==> config.mk <==
export PLATFORM = asap7
export DESIGN_NAME = depp_bus_ctrl
export DESIGN_NICKNAME = d
export VERILOG_FILES = /design/src/rtl/depp_bus_ctrl.sv
export SDC_FILE = /design/constraint.sdc
export NUM_CORES = 1
export LEC_CHECK = 0
export BUFFER_PORTS_ARGS = -buffer_cell BUFx4_ASAP7_75t_R
export CAP_MARGIN = 25
export CORE_MARGIN = 2.5
export CORE_UTILIZATION = 50
export CORNER = TC
export DETAILED_ROUTE_END_ITERATION = 16
export HOLD_SLACK_MARGIN = 3.0
export PLACE_DENSITY = 0.75
export SLEW_MARGIN = 20
export SYNTH_ARGS = -nofsm -noshare
export SYNTH_HDL_FRONTEND = slang
export SYNTH_SLANG_ARGS = --single-unit
==> constraint.sdc <==
# times in ps, capacitances in fF
create_clock -name i_clk_8mhz -period 330 [get_ports i_clk_8mhz]
set_input_delay 16.5 -clock i_clk_8mhz [delete_from_list [all_inputs] [get_ports i_clk_8mhz]]
set_output_delay 16.5 -clock i_clk_8mhz [all_outputs]
set_load 0.5 [all_outputs]
==> src/rtl/depp_bus_ctrl.sv <==
// DEPP (EPP parallel port) host cycle sequencer onto an 8-bit register bus
// with req/ack handshake, optional address auto-increment and ack timeout.
module depp_bus_ctrl #(
  parameter bit          AUTO_INC       = 1'b1,
  parameter int unsigned TIMEOUT_CYCLES = 64,
  parameter logic [7:0]  TIMEOUT_DATA   = 8'hFF
) (
  input  logic       i_clk_8mhz,
  input  logic       i_rst,
  input  logic       i_depp_astb_n,
  input  logic       i_depp_dstb_n,
  input  logic       i_depp_write_n,
  input  logic [7:0] i_depp_data,
  output logic [7:0] o_depp_data,
  output logic       o_depp_data_oe,
  output logic       o_depp_wait,
  output logic [7:0] o_reg_addr,
  output logic [7:0] o_reg_wdata,
  output logic       o_reg_we,
  output logic       o_reg_re,
  input  logic [7:0] i_reg_rdata,
  input  logic       i_reg_ack,
  output logic [7:0] o_timeout_cnt,
  output logic [7:0] o_proto_err_cnt
);

  typedef enum logic [1:0] {SYNC, IDLE, ACK, HOLD} state_t;

  localparam logic [7:0] TIMER_LAST = 8'(TIMEOUT_CYCLES - 1);

  function automatic logic [7:0] sat_inc(input logic [7:0] v);
    return (v == 8'hFF) ? 8'hFF : v + 8'd1;
  endfunction

  logic   astb_meta, dstb_meta, write_meta;
  logic   s_astb_n, s_dstb_n, s_write_n;
  state_t state, state_next;
  logic [7:0] timer, timer_next;
  logic   data_cycle, data_cycle_next;
  logic   is_read, is_read_next;
  logic [7:0] depp_data_next, reg_addr_next, reg_wdata_next;
  logic [7:0] timeout_cnt_next, proto_err_cnt_next;
  logic   data_oe_next, wait_next, reg_we_next, reg_re_next;

  // Strobe synchronisers reset to the asserted level so SYNC only leaves once
  // the host has genuinely released both strobes after reset.
  always_ff @(posedge i_clk_8mhz) begin
    if (i_rst) begin
      {astb_meta, dstb_meta, write_meta} <= 3'b000;
      {s_astb_n, s_dstb_n, s_write_n}    <= 3'b000;
    end else begin
      {astb_meta, dstb_meta, write_meta} <= {i_depp_astb_n, i_depp_dstb_n, i_depp_write_n};
      {s_astb_n, s_dstb_n, s_write_n}    <= {astb_meta, dstb_meta, write_meta};
    end
  end

  // State and registered outputs.
  always_ff @(posedge i_clk_8mhz) begin
    if (i_rst) begin
      state           <= SYNC;
      timer           <= 8'd0;
      data_cycle      <= 1'b0;
      is_read         <= 1'b0;
      o_depp_data     <= 8'd0;
      o_depp_data_oe  <= 1'b0;
      o_depp_wait     <= 1'b0;
      o_reg_addr      <= 8'd0;
      o_reg_wdata     <= 8'd0;
      o_reg_we        <= 1'b0;
      o_reg_re        <= 1'b0;
      o_timeout_cnt   <= 8'd0;
      o_proto_err_cnt <= 8'd0;
    end else begin
      state           <= state_next;
      timer           <= timer_next;
      data_cycle      <= data_cycle_next;
      is_read         <= is_read_next;
      o_depp_data     <= depp_data_next;
      o_depp_data_oe  <= data_oe_next;
      o_depp_wait     <= wait_next;
      o_reg_addr      <= reg_addr_next;
      o_reg_wdata     <= reg_wdata_next;
      o_reg_we        <= reg_we_next;
      o_reg_re        <= reg_re_next;
      o_timeout_cnt   <= timeout_cnt_next;
      o_proto_err_cnt <= proto_err_cnt_next;
    end
  end

  // Next-state and next-output logic.
  always_comb begin
    state_next         = state;
    timer_next         = timer;
    data_cycle_next    = data_cycle;
    is_read_next       = is_read;
    depp_data_next     = o_depp_data;
    data_oe_next       = o_depp_data_oe;
    wait_next          = o_depp_wait;
    reg_addr_next      = o_reg_addr;
    reg_wdata_next     = o_reg_wdata;
    reg_we_next        = 1'b0;
    reg_re_next        = 1'b0;
    timeout_cnt_next   = o_timeout_cnt;
    proto_err_cnt_next = o_proto_err_cnt;
    case (state)
      SYNC: begin
        if (s_astb_n && s_dstb_n) begin
          state_next = IDLE;
        end else begin
          state_next = SYNC;
        end
      end
      IDLE: begin
        if (!s_astb_n && !s_dstb_n) begin
          proto_err_cnt_next = sat_inc(o_proto_err_cnt);
          data_cycle_next    = 1'b0;
          wait_next          = 1'b1;
          state_next         = HOLD;
        end else if (!s_astb_n) begin
          data_cycle_next = 1'b0;
          if (!s_write_n) begin
            reg_addr_next = i_depp_data;
          end else begin
            depp_data_next = o_reg_addr;
            data_oe_next   = 1'b1;
          end
          wait_next  = 1'b1;
          state_next = HOLD;
        end else if (!s_dstb_n) begin
          data_cycle_next = 1'b1;
          is_read_next    = s_write_n;
          timer_next      = 8'd0;
          if (!s_write_n) begin
            reg_wdata_next = i_depp_data;
            reg_we_next    = 1'b1;
          end else begin
            reg_re_next = 1'b1;
          end
          state_next = ACK;
        end else begin
          state_next = IDLE;
        end
      end
      ACK: begin
        if (i_reg_ack) begin
          if (is_read) begin
            depp_data_next = i_reg_rdata;
            data_oe_next   = 1'b1;
          end else begin
            data_oe_next = 1'b0;
          end
          wait_next  = 1'b1;
          state_next = HOLD;
        end else if (timer == TIMER_LAST) begin
          if (is_read) begin
            depp_data_next = TIMEOUT_DATA;
            data_oe_next   = 1'b1;
          end else begin
            data_oe_next = 1'b0;
          end
          timeout_cnt_next = sat_inc(o_timeout_cnt);
          wait_next        = 1'b1;
          state_next       = HOLD;
        end else begin
          timer_next = timer + 8'd1;
        end
      end
      HOLD: begin
        if (s_astb_n && s_dstb_n) begin
          wait_next    = 1'b0;
          data_oe_next = 1'b0;
          if (data_cycle && AUTO_INC) begin
            reg_addr_next = o_reg_addr + 8'd1;
          end else begin
            reg_addr_next = o_reg_addr;
          end
          state_next = IDLE;
        end else begin
          state_next = HOLD;
        end
      end
      default: begin
        state_next = SYNC;
      end
    endcase
  end

endmodule

# Word-level counts from Yosys, hierarchy flattened

Index checks and enable logic that the tools add are counted.
W data, S select, Z words.

Reductions and logical operators: 19
Equality and inequality tests: 20
Bitwise logic cells: 6
$add $sub $neg: 4
Muxes and demuxes: 48

Operator list:

| kind                  | count |
|---|---|
| $mux W8               | 19 |
| $pmux W8 S2           | 3 |
| $add A8 B1 Y8 const B | 4 |
| $reduce_and A6 Y1     | 4 |
| $ne A2 B2 Y1 const B  | 11 |
| $mux W1               | 17 |
| $eq A8 B8 Y1 const B  | 2 |
| $mux W2               | 6 |
| $eq A8 B6 Y1 const B  | 1 |
| $pmux W2 S4           | 1 |
| $reduce_and A4 Y1     | 2 |
| $ne A3 B3 Y1 const B  | 2 |
| $not A1 Y1            | 6 |
| $pmux W1 S3           | 2 |
| $reduce_and A5 Y1     | 1 |
| $reduce_or A5 Y1      | 1 |
| $eq A2 B2 Y1 const B  | 2 |
| $reduce_and A2 Y1     | 2 |
| $reduce_bool A2 Y1    | 2 |
| $ne A3 B2 Y1 const B  | 1 |
| $reduce_and A3 Y1     | 1 |
| $reduce_bool A3 Y1    | 1 |
| $eq A2 B1 Y1 const B  | 1 |
| $logic_and A1 B1 Y1   | 2 |
| 2 further kinds       | 3 |

Output and inout bits: 44
Bits in registers: 62
Word-level logic and storage cells: 116
Bits of input ports: 22

# Depth between registers and ports, before layout

Gate-level depths: netlist (run 1).

Depth after elaboration: 4
Gate-level depth with buffers: 8
Depth with buffers taken out: 5

# Least setup slack after synthesis (run 1)

Ideal clock, no wire load.

Kind: reg-to-reg
Start point: register timer[1]
End point: register o_depp_data[5]
Cell stages (with the launch flop): 9
Data arrival time: 268.1 ps
Data required time: 309.9 ps
Library setup time: 20.1 ps
Clock period less this slack: 288.3 ps
Buffers on the path: 3
Setup slack: 41.7 ps
Cell sequence: DFFHQNx1 > OR4x1 > OR3x1 > BUFx6f > AO22x2 > BUFx6f > BUFx6f > NAND2x1 > OA211x2

Cells in the longest elaborated chain, start to end: 3

RTL lines:

| what                               | line | text |
|---|---|---|
| start: declaration                 | 38   | `logic [7:0] timer, timer_next;` |
| start signal: assignment           | 75   | `timer <= timer_next;` |
| $eq A8 B6 Y1                       | 154  | `end else if (timer == TIMER_LAST) begin` |
| $ne A3 B3 Y1 (no source line)      | n/a  |  |
| $reduce_and A6 Y1 (no source line) | n/a  |  |
| end signal: assignment             | 78   | `o_depp_data <= depp_data_next;` |
| end: declaration                   | 14   | `output logic [7:0] o_depp_data,` |

Every way passes these cells.
A chain may end at the register's enable or synchronous reset.

# Final worst setup path (run 1)

Start point: register timer[2]
End point: register o_depp_data[5]

Same word-level chain as after synthesis.

==> impl_metrics.py, run 1 <==
metrics = {
    "run_status": {
        "status": "finished clean",
    },
    "yosys": {
        "yosysSeqAreaShare": 0.400,
        "ys_types": 28,
        "synth_cells": 364,
        "yosysWarnings": 1,
        "syn_area_per_cell_um2": 0.124,
        "ys.flop_type": "DFFHQNx1",
        "syn_nets": 386,
        "async_flop_share": 0,
        "syn_area_um2": 45.2,
        "ys_ff_latch": 62,
    },
    "worst_setup_path": {
        "reg2reg_from": "timer[2]",
        "cpMaxStageDelayCell": "DFFHQNx1",
        "crit_fanout": 17,
        "critPathLaunchType": "flop",
        "worst-path-buf-inv": 0,
        "end_kind": "flop",
        "worstPathCellList": "OR4x1 > OR3x1 > AO22x2 > NAND2x1 > OA211x2",
        "crit_start": "timer[2]",
        "arrival_ps": 350,
        "crit_required_ps": 379,
        "critPathMaxStageDelay_ps": 65,
        "crit_family": "simple AND/OR/NAND/NOR gates",
        "criticalPathCategory": "reg -> reg",
    },
    "floorplan": {
        "initial_core_util": 0.521,
        "io_pins": 66,
        "num_rows": 34,
        "die_y_um": 14.5,
        "die_area_um2": 210,
        "core_um2": 86.8,
        "fp.dieW_um": 14.5,
    },
    "final_layout": {
        "area_growth_syn_to_layout_pct": 23.4,
        "drive_gt1_frac": 0.381,
        "final_cells": 522,
        "final_nets": 471,
        "final_util": 0.643,
        "antenna_cells": 0,
    },
    "drt": {
        "post-route-drc-count": 0,
        "wl_per_cell_um": 1.83,
        "m2Wirelength_um": 359,
        "vias": 3378,
        "routed-wl-m4_um": 107,
        "drt_wl_total_um": 956,
        "wl_m3_um": 455,
        "dr.max_layer_used": "M5",
        "antenna_left": 0,
        "first_pass_iters": 3,
        "drt_iter0_drc": 120,
        "routed_via_density": 6.47,
    },
    "global_route": {
        "grt_pass1_vias": 3142,
        "grt_overflow_total": 0,
        "gr-usage-all-layers": 0.0554,
        "grt_pass1_wl_um": 1540,
        "grt_max_degree": 29,
    },
    "clock_network": {
        "cts_max_level": 3,
        "postCtsSetupBuffers": 0,
        "ctsResizeCount": 0,
        "root_buffer": "BUFx2",
        "cts_tree": "done",
        "cts.path.max_buffers": 2,
        "clk-insertion-delay-late_ps": 62,
        "cts.clk_slew.worst_paths_ps": 33,
        "clock-sinks": 62,
        "cts_made_buffers": 9,
    },
    "pwr": {
        "power.leakage_uw": 0.0560,
        "total_power_uw": 435,
        "vdd_drop_max_v": 0.00231,
        "p_per_area_nw_per_um2": 7800,
    },
    "sta": {
        "slew_headroom": 0.732,
        "worstMarginPinSlew_ps": 85.7,
        "finalMaxSlewViolations": 0,
        "min_period_over_period": 0.912,
        "hold_violations": 0,
        "setup_tns_ps": 0,
        "fin_hold_ws_ps": 9.10,
        "grt_setup_unrepaired": "no",
        "skew_ps": 5.50,
        "setup_viol": 0,
        "clock.fmax_mhz": 3320,
        "period_needed_ps": 301,
    },
    "placed_design": {
        "hpwl_um": 714,
        "numPortBuffers": 65,
        "gp_congestion": 0.540,
        "dpl.cell_count": 483,
    },
    "min_path": {
        "min_path_type": "in -> reg",
        "min_from": "i_rst",
    },
    "run": {
        "drv_cap": 0,
    },
}
-- worst register-to-register path: cells and delay by family, from the launching register on --
| kind | cells | stage delay, ps |
|---|---|---|
| DFF | 1 | 65 |
| and+or+nand+nor | 3 | 134 |
| AOI/OAI and AO/OA | 2 | 90 |
-- worst paths after layout --
check | cells after the start | slack [ps] | to
worst max-delay path | 5 | 29 | o_depp_data[5]
worst min-delay path | 3 | 9 | o_timeout_cnt[4]
worst max register to register | 5 | 29 | o_depp_data[5]
worst min register to register | 1 | 44 | s_write_n
-- metrics by stage --
step	cell area, µm²	worst slack, ps
3_3_place_gp	52.6	35.5
6_report	55.7	29.2
3_5_place_dp	52.6	32.8
5_1_grt	55.7	16.6
4_1_cts	55.7	30.4
2_1_floorplan	45.2	41.7
-- cell families (layout without fill, tap and decap cells) --
logic type                Yosys count  count (layout)  synth area share
AOI/OAI and AO/OA                  93              93             0.232
and+or+nand+nor                   121             121             0.245
xor gates and xnor gates            8               8            0.0284
buffers and inverters              80             170            0.0949
DFF                                62              62             0.400
-- layer usage --
layer | GRT usage | vias to the layer above
M6 | 0 | 0
M4 | 0.0311 | 46
M1 | - | 1411
M2 | 0.115 | 1739
M7 | 0 | -
M5 | 0.0156 | 0
M3 | 0.108 | 182
-- synth_stat cells (8+ instances only) --
library cell / number / share of area
AND3x1: 13 / 0.025
AND2x2: 15 / 0.029
NOR2x1: 17 / 0.033
OA211x2: 12 / 0.031
OAI21x1: 9 / 0.023
AO22x1: 8 / 0.023
OR3x1: 26 / 0.050
OA21x2: 19 / 0.043
OR2x2: 9 / 0.017
AO21x1: 22 / 0.043
OR4x1: 15 / 0.034
INVx1: 61 / 0.059
BUFx2: 13 / 0.021
DFFHQNx1: 62 / 0.40
XNOR2x2: 8 / 0.028
NAND2x1: 18 / 0.035
AOI21x1: 10 / 0.026
-- sequential cells by signal, indices dropped and copies added, names as in the netlist, 2 cells and up --
register / flops
o_reg_wdata: 8
o_proto_err_cnt: 8
o_timeout_cnt: 8
o_depp_data: 8
state: 2
o_reg_addr: 8
timer: 8
-- area by class of cell --
class,instances,area [µm²]
fill,457,31.0
timing repair buffer,92,8.66
clock inverter,2,0.146
inverter,62,2.73
sequential,62,18.1
multi-input combinational,222,22.8
tap,68,1.98
clock buffer,14,1.33
-- power breakdown --
group | leakage, µW | switching, µW | internal [µW] | total [µW]
Combinational | 0.0407 | 27.4 | 30.5 | 57.9
Clock | 0.00165 | 79.5 | 66.2 | 146
Sequential | 0.0136 | 4.05 | 227 | 231
-- repair_timing --
item / 4_1_cts / 5_1_grt
endpoints found under the hold margin: 29 / 0
endpoints found under the setup margin: 0 / 0
hold buffers: 23 / 0
-- layout by cell type, fill, tap and decap left out, types with 13 or more instances in the layout --
cell type and n:
NAND2x1 18, NOR2x1 17, AND2x2 15, OA21x2 19
DFFHQNx1 62, BUFx4 65, OR3x1 26, OR4x1 15
BUFx2 34, AND3x1 13, AO21x1 22, INVx1 61
Note: power is estimated with default switching activity, not from simulation.
==> run 2, diff against run 1 <==
Settings changed: CAP_MARGIN 25 to 20, CORE_ASPECT_RATIO from default to 0.9.
==> impl_metrics.py, run 2 (synthesized netlist as in run 1, its figures left out) <==
metrics = {
    "clock_network": {
        "postCtsHoldBufs": 25,
        "postCtsSetupBuffers": 0,
        "clock-sinks": 62,
        "cts_max_level": 3,
        "clk-insertion-delay-late_ps": 65,
        "cts_made_buffers": 9,
        "ctsResizeCount": 0,
        "cts.clk_slew.worst_paths_ps": 38,
        "cts_tree": "done",
        "root_buffer": "BUFx2",
        "cts.path.max_buffers": 2,
    },
    "worst_setup_path": {
        "criticalPathCategory": "reg -> reg",
        "critPathLaunchType": "flop",
        "arrival_ps": 357,
        "r2r_end": "o_depp_data[4]",
        "worstPathCellList": "OR4x1 > OR3x1 > AO22x2 > NAND2x1 > OA211x2",
        "rr_worst_depth": 5,
        "end_kind": "flop",
        "crit_required_ps": 382,
        "critPathMaxStageDelay_ps": 68,
        "worst-path-buf-inv": 0,
        "crit_cells": 5,
        "cpMaxStageDelayCell": "DFFHQNx1",
        "reg2reg_setup_slack_ps": 25,
        "reg2reg_from": "timer[1]",
        "crit_family": "simple AND/OR/NAND/NOR gates",
        "crit_fanout": 17,
    },
    "floorplan": {
        "initial_core_util": 0.526,
        "num_rows": 32,
        "die_area_um2": 211,
        "core_um2": 85.8,
        "fp.dieW_um": 15.0,
        "die_y_um": 14.0,
        "io_pins": 66,
    },
    "sta": {
        "worstMarginPinSlew_ps": 88.7,
        "setup_tns_ps": 0,
        "slew_headroom": 0.723,
        "clock.fmax_mhz": 3280,
        "min_period_over_period": 0.924,
        "finalMaxSlewViolations": 0,
        "hold_violations": 0,
        "setup_viol": 0,
        "grt_setup_unrepaired": "no",
        "fin_hold_ws_ps": 8.54,
        "period_needed_ps": 305,
        "skew_ps": 6.70,
    },
    "global_route": {
        "grt_max_degree": 29,
        "grt_overflow_total": 0,
        "grt_pass1_wl_um": 1570,
        "gr-usage-all-layers": 0.0568,
        "grt_pass1_vias": 3221,
    },
    "drt": {
        "drt_wl_total_um": 971,
        "wl_per_cell_um": 1.86,
        "vias": 3420,
        "antenna_left": 0,
        "routed-wl-m4_um": 103,
        "m2Wirelength_um": 389,
        "first_pass_iters": 4,
        "drt_iter0_drc": 94,
        "post-route-drc-count": 0,
        "wl_m3_um": 436,
        "routed_via_density": 6.54,
    },
    "final_layout": {
        "drive_gt1_frac": 0.388,
        "multiInputGateArea_um2": 22.8,
        "final_nets": 476,
        "antenna_cells": 0,
        "n_fill_cell": 478,
        "mostFrequentLayoutCells": "BUFx4, DFFHQNx1, INVx1",
        "area_growth_syn_to_layout_pct": 25.9,
        "final_common_cell": "BUFx4",
        "seq_area_um2": 18.1,
    },
    "min_path": {
        "min_to": "o_reg_wdata[1]",
        "hold_depth": 4,
        "min_path_type": "in -> reg",
        "min_from": "i_depp_data[1]",
    },
    "run": {
        "drv_cap": 0,
    },
    "pwr": {
        "p_per_area_nw_per_um2": 8970,
        "p_int_uw": 386,
        "netSwitchingPower_uw": 124,
        "p_comb_frac": 0.116,
        "seqPwrFrac": 0.453,
        "power.leakage_uw": 0.0580,
        "clockPowerShare": 0.431,
        "p_sw_frac": 0.243,
        "vdd_drop_max_v": 0.00450,
    },
    "run_status": {
        "status": "finished clean",
    },
    "placed_design": {
        "gp_congestion": 0.536,
        "hpwl_um": 743,
        "numPortBuffers": 65,
    },
}
[run 2: changes by cell type in the layout (fill, tap and decap cells not counted), sizes merged]
cell  before  now
INV       64   65
BUF      106  110
[run 2: worst max path at each step]
stage	start	end	slack, ps
finish	timer[1]	o_depp_data[4]	25
global route	timer[1]	o_depp_data[5]	16
CTS	timer[1]	o_depp_data[4]	28
detailed placement	timer[1]	o_depp_data[4]	32
global placement	timer[1]	o_depp_data[3]	37
floorplan	timer[1]	o_depp_data[5]	42
[run 2: routing by layer]
| metal | GRT usage | share of wire | up-vias |
|---|---|---|---|
| M1 | - | - | 1421 |
| M2 | 0.122 | 0.40 | 1749 |
| M3 | 0.106 | 0.45 | 198 |
| M4 | 0.0328 | 0.11 | 52 |
| M5 | 0.0162 | 0.043 | 0 |
| M6 | 0 | 0 | 0 |
| M7 | 0 | 0 | - |
[run 2: layout make-up]
| class | instances | share of cell area |
|---|---|---|
| inverter | 62 | 0.0479 |
| clock inverter | 3 | 0.00512 |
| sequential | 62 | 0.318 |
| tap | 64 | 0.0328 |
| multi-input combinational | 222 | 0.401 |
| timing repair buffer | 97 | 0.159 |
| clock buffer | 13 | 0.0366 |
[run 2: stage by stage]
| step | util | worst slack, ps | std cells | cell area [µm²] | total power (µW) |
|---|---|---|---|---|---|
| detailed placement | 0.612 | 32.5 | 480 | 52.6 | 295 |
| finish | 0.663 | 24.9 | 523 | 56.9 | 510 |
| global placement | 0.612 | 36.7 | 480 | 52.6 | 295 |
| floorplan | - | 41.7 | 364 | 45.2 | 280 |
| global route | 0.663 | 16.4 | 523 | 56.9 | 523 |
| CTS | 0.661 | 27.9 | 521 | 56.8 | 512 |
[run 2: worst min-delay path: stages]
cell and delay (ps):
BUFx2 15, BUFx4 24, BUFx2 18, AO22x1 20
[run 2: power groups by stage]
stage                     clock (µW)  sequential, µW  combinational [µW]
after floorplan                    0             241                39.5
after global placement             0             241                53.4
after detailed placement           0             241                53.7
after CTS                        222             231                58.7
after global routing             229             232                62.2
final                            220             231                59.1
==> run 3, diff against run 2 <==
Settings changed: PLACE_DENSITY 0.75 to 0.78.
Clock period 330 ps to 270 ps, I/O delays scaled along.
==> impl_metrics.py, run 3 (synthesized netlist as in run 1, its figures left out) <==
metrics = {
    "drt": {
        "drt_iter0_drc": 59,
        "post-route-drc-count": 0,
        "wl_per_cell_um": 1.83,
        "antenna_left": 0,
        "routed_via_density": 6.43,
        "first_pass_iters": 3,
        "vias": 3594,
        "drt_wl_total_um": 1020,
    },
    "worst_setup_path": {
        "cpMaxStageDelayCell": "DFFHQNx1",
        "crit_family": "simple AND/OR/NAND/NOR gates",
        "arrival_ps": 330,
        "end_kind": "flop",
        "critPathMaxStageDelay_ps": 60,
        "crit_fanout": 7,
        "reg2reg_setup_slack_ps": 1,
        "critPathLaunchType": "flop",
        "criticalPathCategory": "reg -> reg",
        "crit_top_cell": "OR3x1",
        "worstPathCellList": "OR4x1 > OR3x2 > OR3x1 > OR3x1 > OA211x2",
        "crit_required_ps": 331,
        "worst-path-buf-inv": 0,
    },
    "pwr": {
        "total_power_uw": 574,
        "power.leakage_uw": 0.0645,
        "vdd_drop_max_v": 0.00679,
        "p_per_area_nw_per_um2": 9610,
    },
    "final_layout": {
        "final_util": 0.695,
        "final_area_um2": 59.7,
        "area_growth_syn_to_layout_pct": 32.1,
        "n_fill_cell": 465,
        "final_common_cell": "BUFx4",
        "mostFrequentLayoutCells": "BUFx4, DFFHQNx1, INVx1",
        "final_nets": 513,
        "final_cells": 559,
        "drive_gt1_frac": 0.438,
        "antenna_cells": 0,
    },
    "placed_design": {
        "post-place-ws_ps": -1.16,
        "placed_area_um2": 55.1,
        "hpwl_um": 760,
        "dpl.cell_count": 508,
        "gp_congestion": 0.545,
        "numPortBuffers": 65,
    },
    "floorplan": {
        "die_y_um": 14.0,
        "core_um2": 85.8,
        "die_area_um2": 211,
        "initial_core_util": 0.526,
        "num_rows": 32,
        "io_pins": 66,
        "fp.dieW_um": 15.0,
    },
    "sta": {
        "hold_violations": 0,
        "min_period_over_period": 0.996,
        "clock.fmax_mhz": 3720,
        "skew_ps": 6.27,
        "layout_setup_ws_ps": 1.02,
        "finalMaxSlewViolations": 0,
        "worstMarginPinSlew_ps": 65.4,
        "grt_setup_unrepaired": "yes",
        "slew_headroom": 0.796,
        "period_needed_ps": 269,
        "setup_viol": 0,
    },
    "min_path": {
        "min_path_type": "in -> reg",
    },
    "global_route": {
        "grt_overflow_total": 0,
        "grtUsagem4": 0.0298,
        "grt_pass1_vias": 3371,
        "use_m3": 0.109,
        "gr-usage-all-layers": 0.0572,
        "grt_pass1_wl_um": 1590,
        "use_m2": 0.120,
        "top_usage_layer": "M2",
        "grt_max_degree": 28,
    },
    "run": {
        "drv_cap": 0,
    },
    "clock_network": {
        "clk-insertion-delay-late_ps": 63,
        "root_buffer": "BUFx2",
        "cts.clk_slew.worst_paths_ps": 34,
        "cts_made_buffers": 9,
        "cts_tree": "done",
        "cts_max_level": 3,
        "clock-sinks": 62,
        "cts.path.max_buffers": 2,
    },
    "run_status": {
        "status": "finished clean",
    },
}
## run 3: report_power, final
part	total, µW	switching (µW)	internal, µW
registers	282	4.39	278
clock network	211	99.0	112
logic	79.8	36.5	43.2
total	574	140	434
## run 3: through the flow
stage	hold WS [ps]	setup TNS [ps]
after floorplan	19.5	-33.9
after global placement	44.2	0
after detailed placement	44.2	-2.92
after CTS	3.02	0
after global routing	4.50	-11.2
final	9.64	0
## run 3: final timing paths
kind / endpoint / cells past startpoint / start
max: o_timeout_cnt[6] / 5 / timer[1]
min: o_reg_wdata[4] / 4 / i_depp_data[4]
max reg2reg: o_timeout_cnt[6] / 5 / timer[1]
min reg2reg: s_write_n / 1 / write_meta
## run 3: timing repair
action	CTS	global route
pin swaps	2	9
resized for setup	1	1
hold endpoints to repair	29	3
setup buffers	0	8
hold buffers	25	3
setup endpoints to repair	10	16
## run 3: layout make-up
cell class,instances,area (µm²),area share
Inverter,62,2.74,0.0459
Multi-Input combinational cell,222,22.8,0.383
Clock buffer,14,1.69,0.0283
Clock inverter,1,0.0729,0.00122
Sequential cell,62,18.1,0.303
Timing Repair Buffer,134,12.4,0.207
Tap cell,64,1.87,0.0313
## run 3: tightest hold or removal path, cell delays in order
cell and delay [ps]:
BUFx2 15, BUFx4 24, BUFx2 18, AO22x1 21
## run 3: per-layer routing
layer  part of all wire  up-vias  wire (µm)
M6                    0        0          0
M7                    0        -          0
M4                 0.10       53        104
M2                 0.38     1869        383
M5                0.049        0         50
M3                 0.47      178        483
M1                    -     1494          -
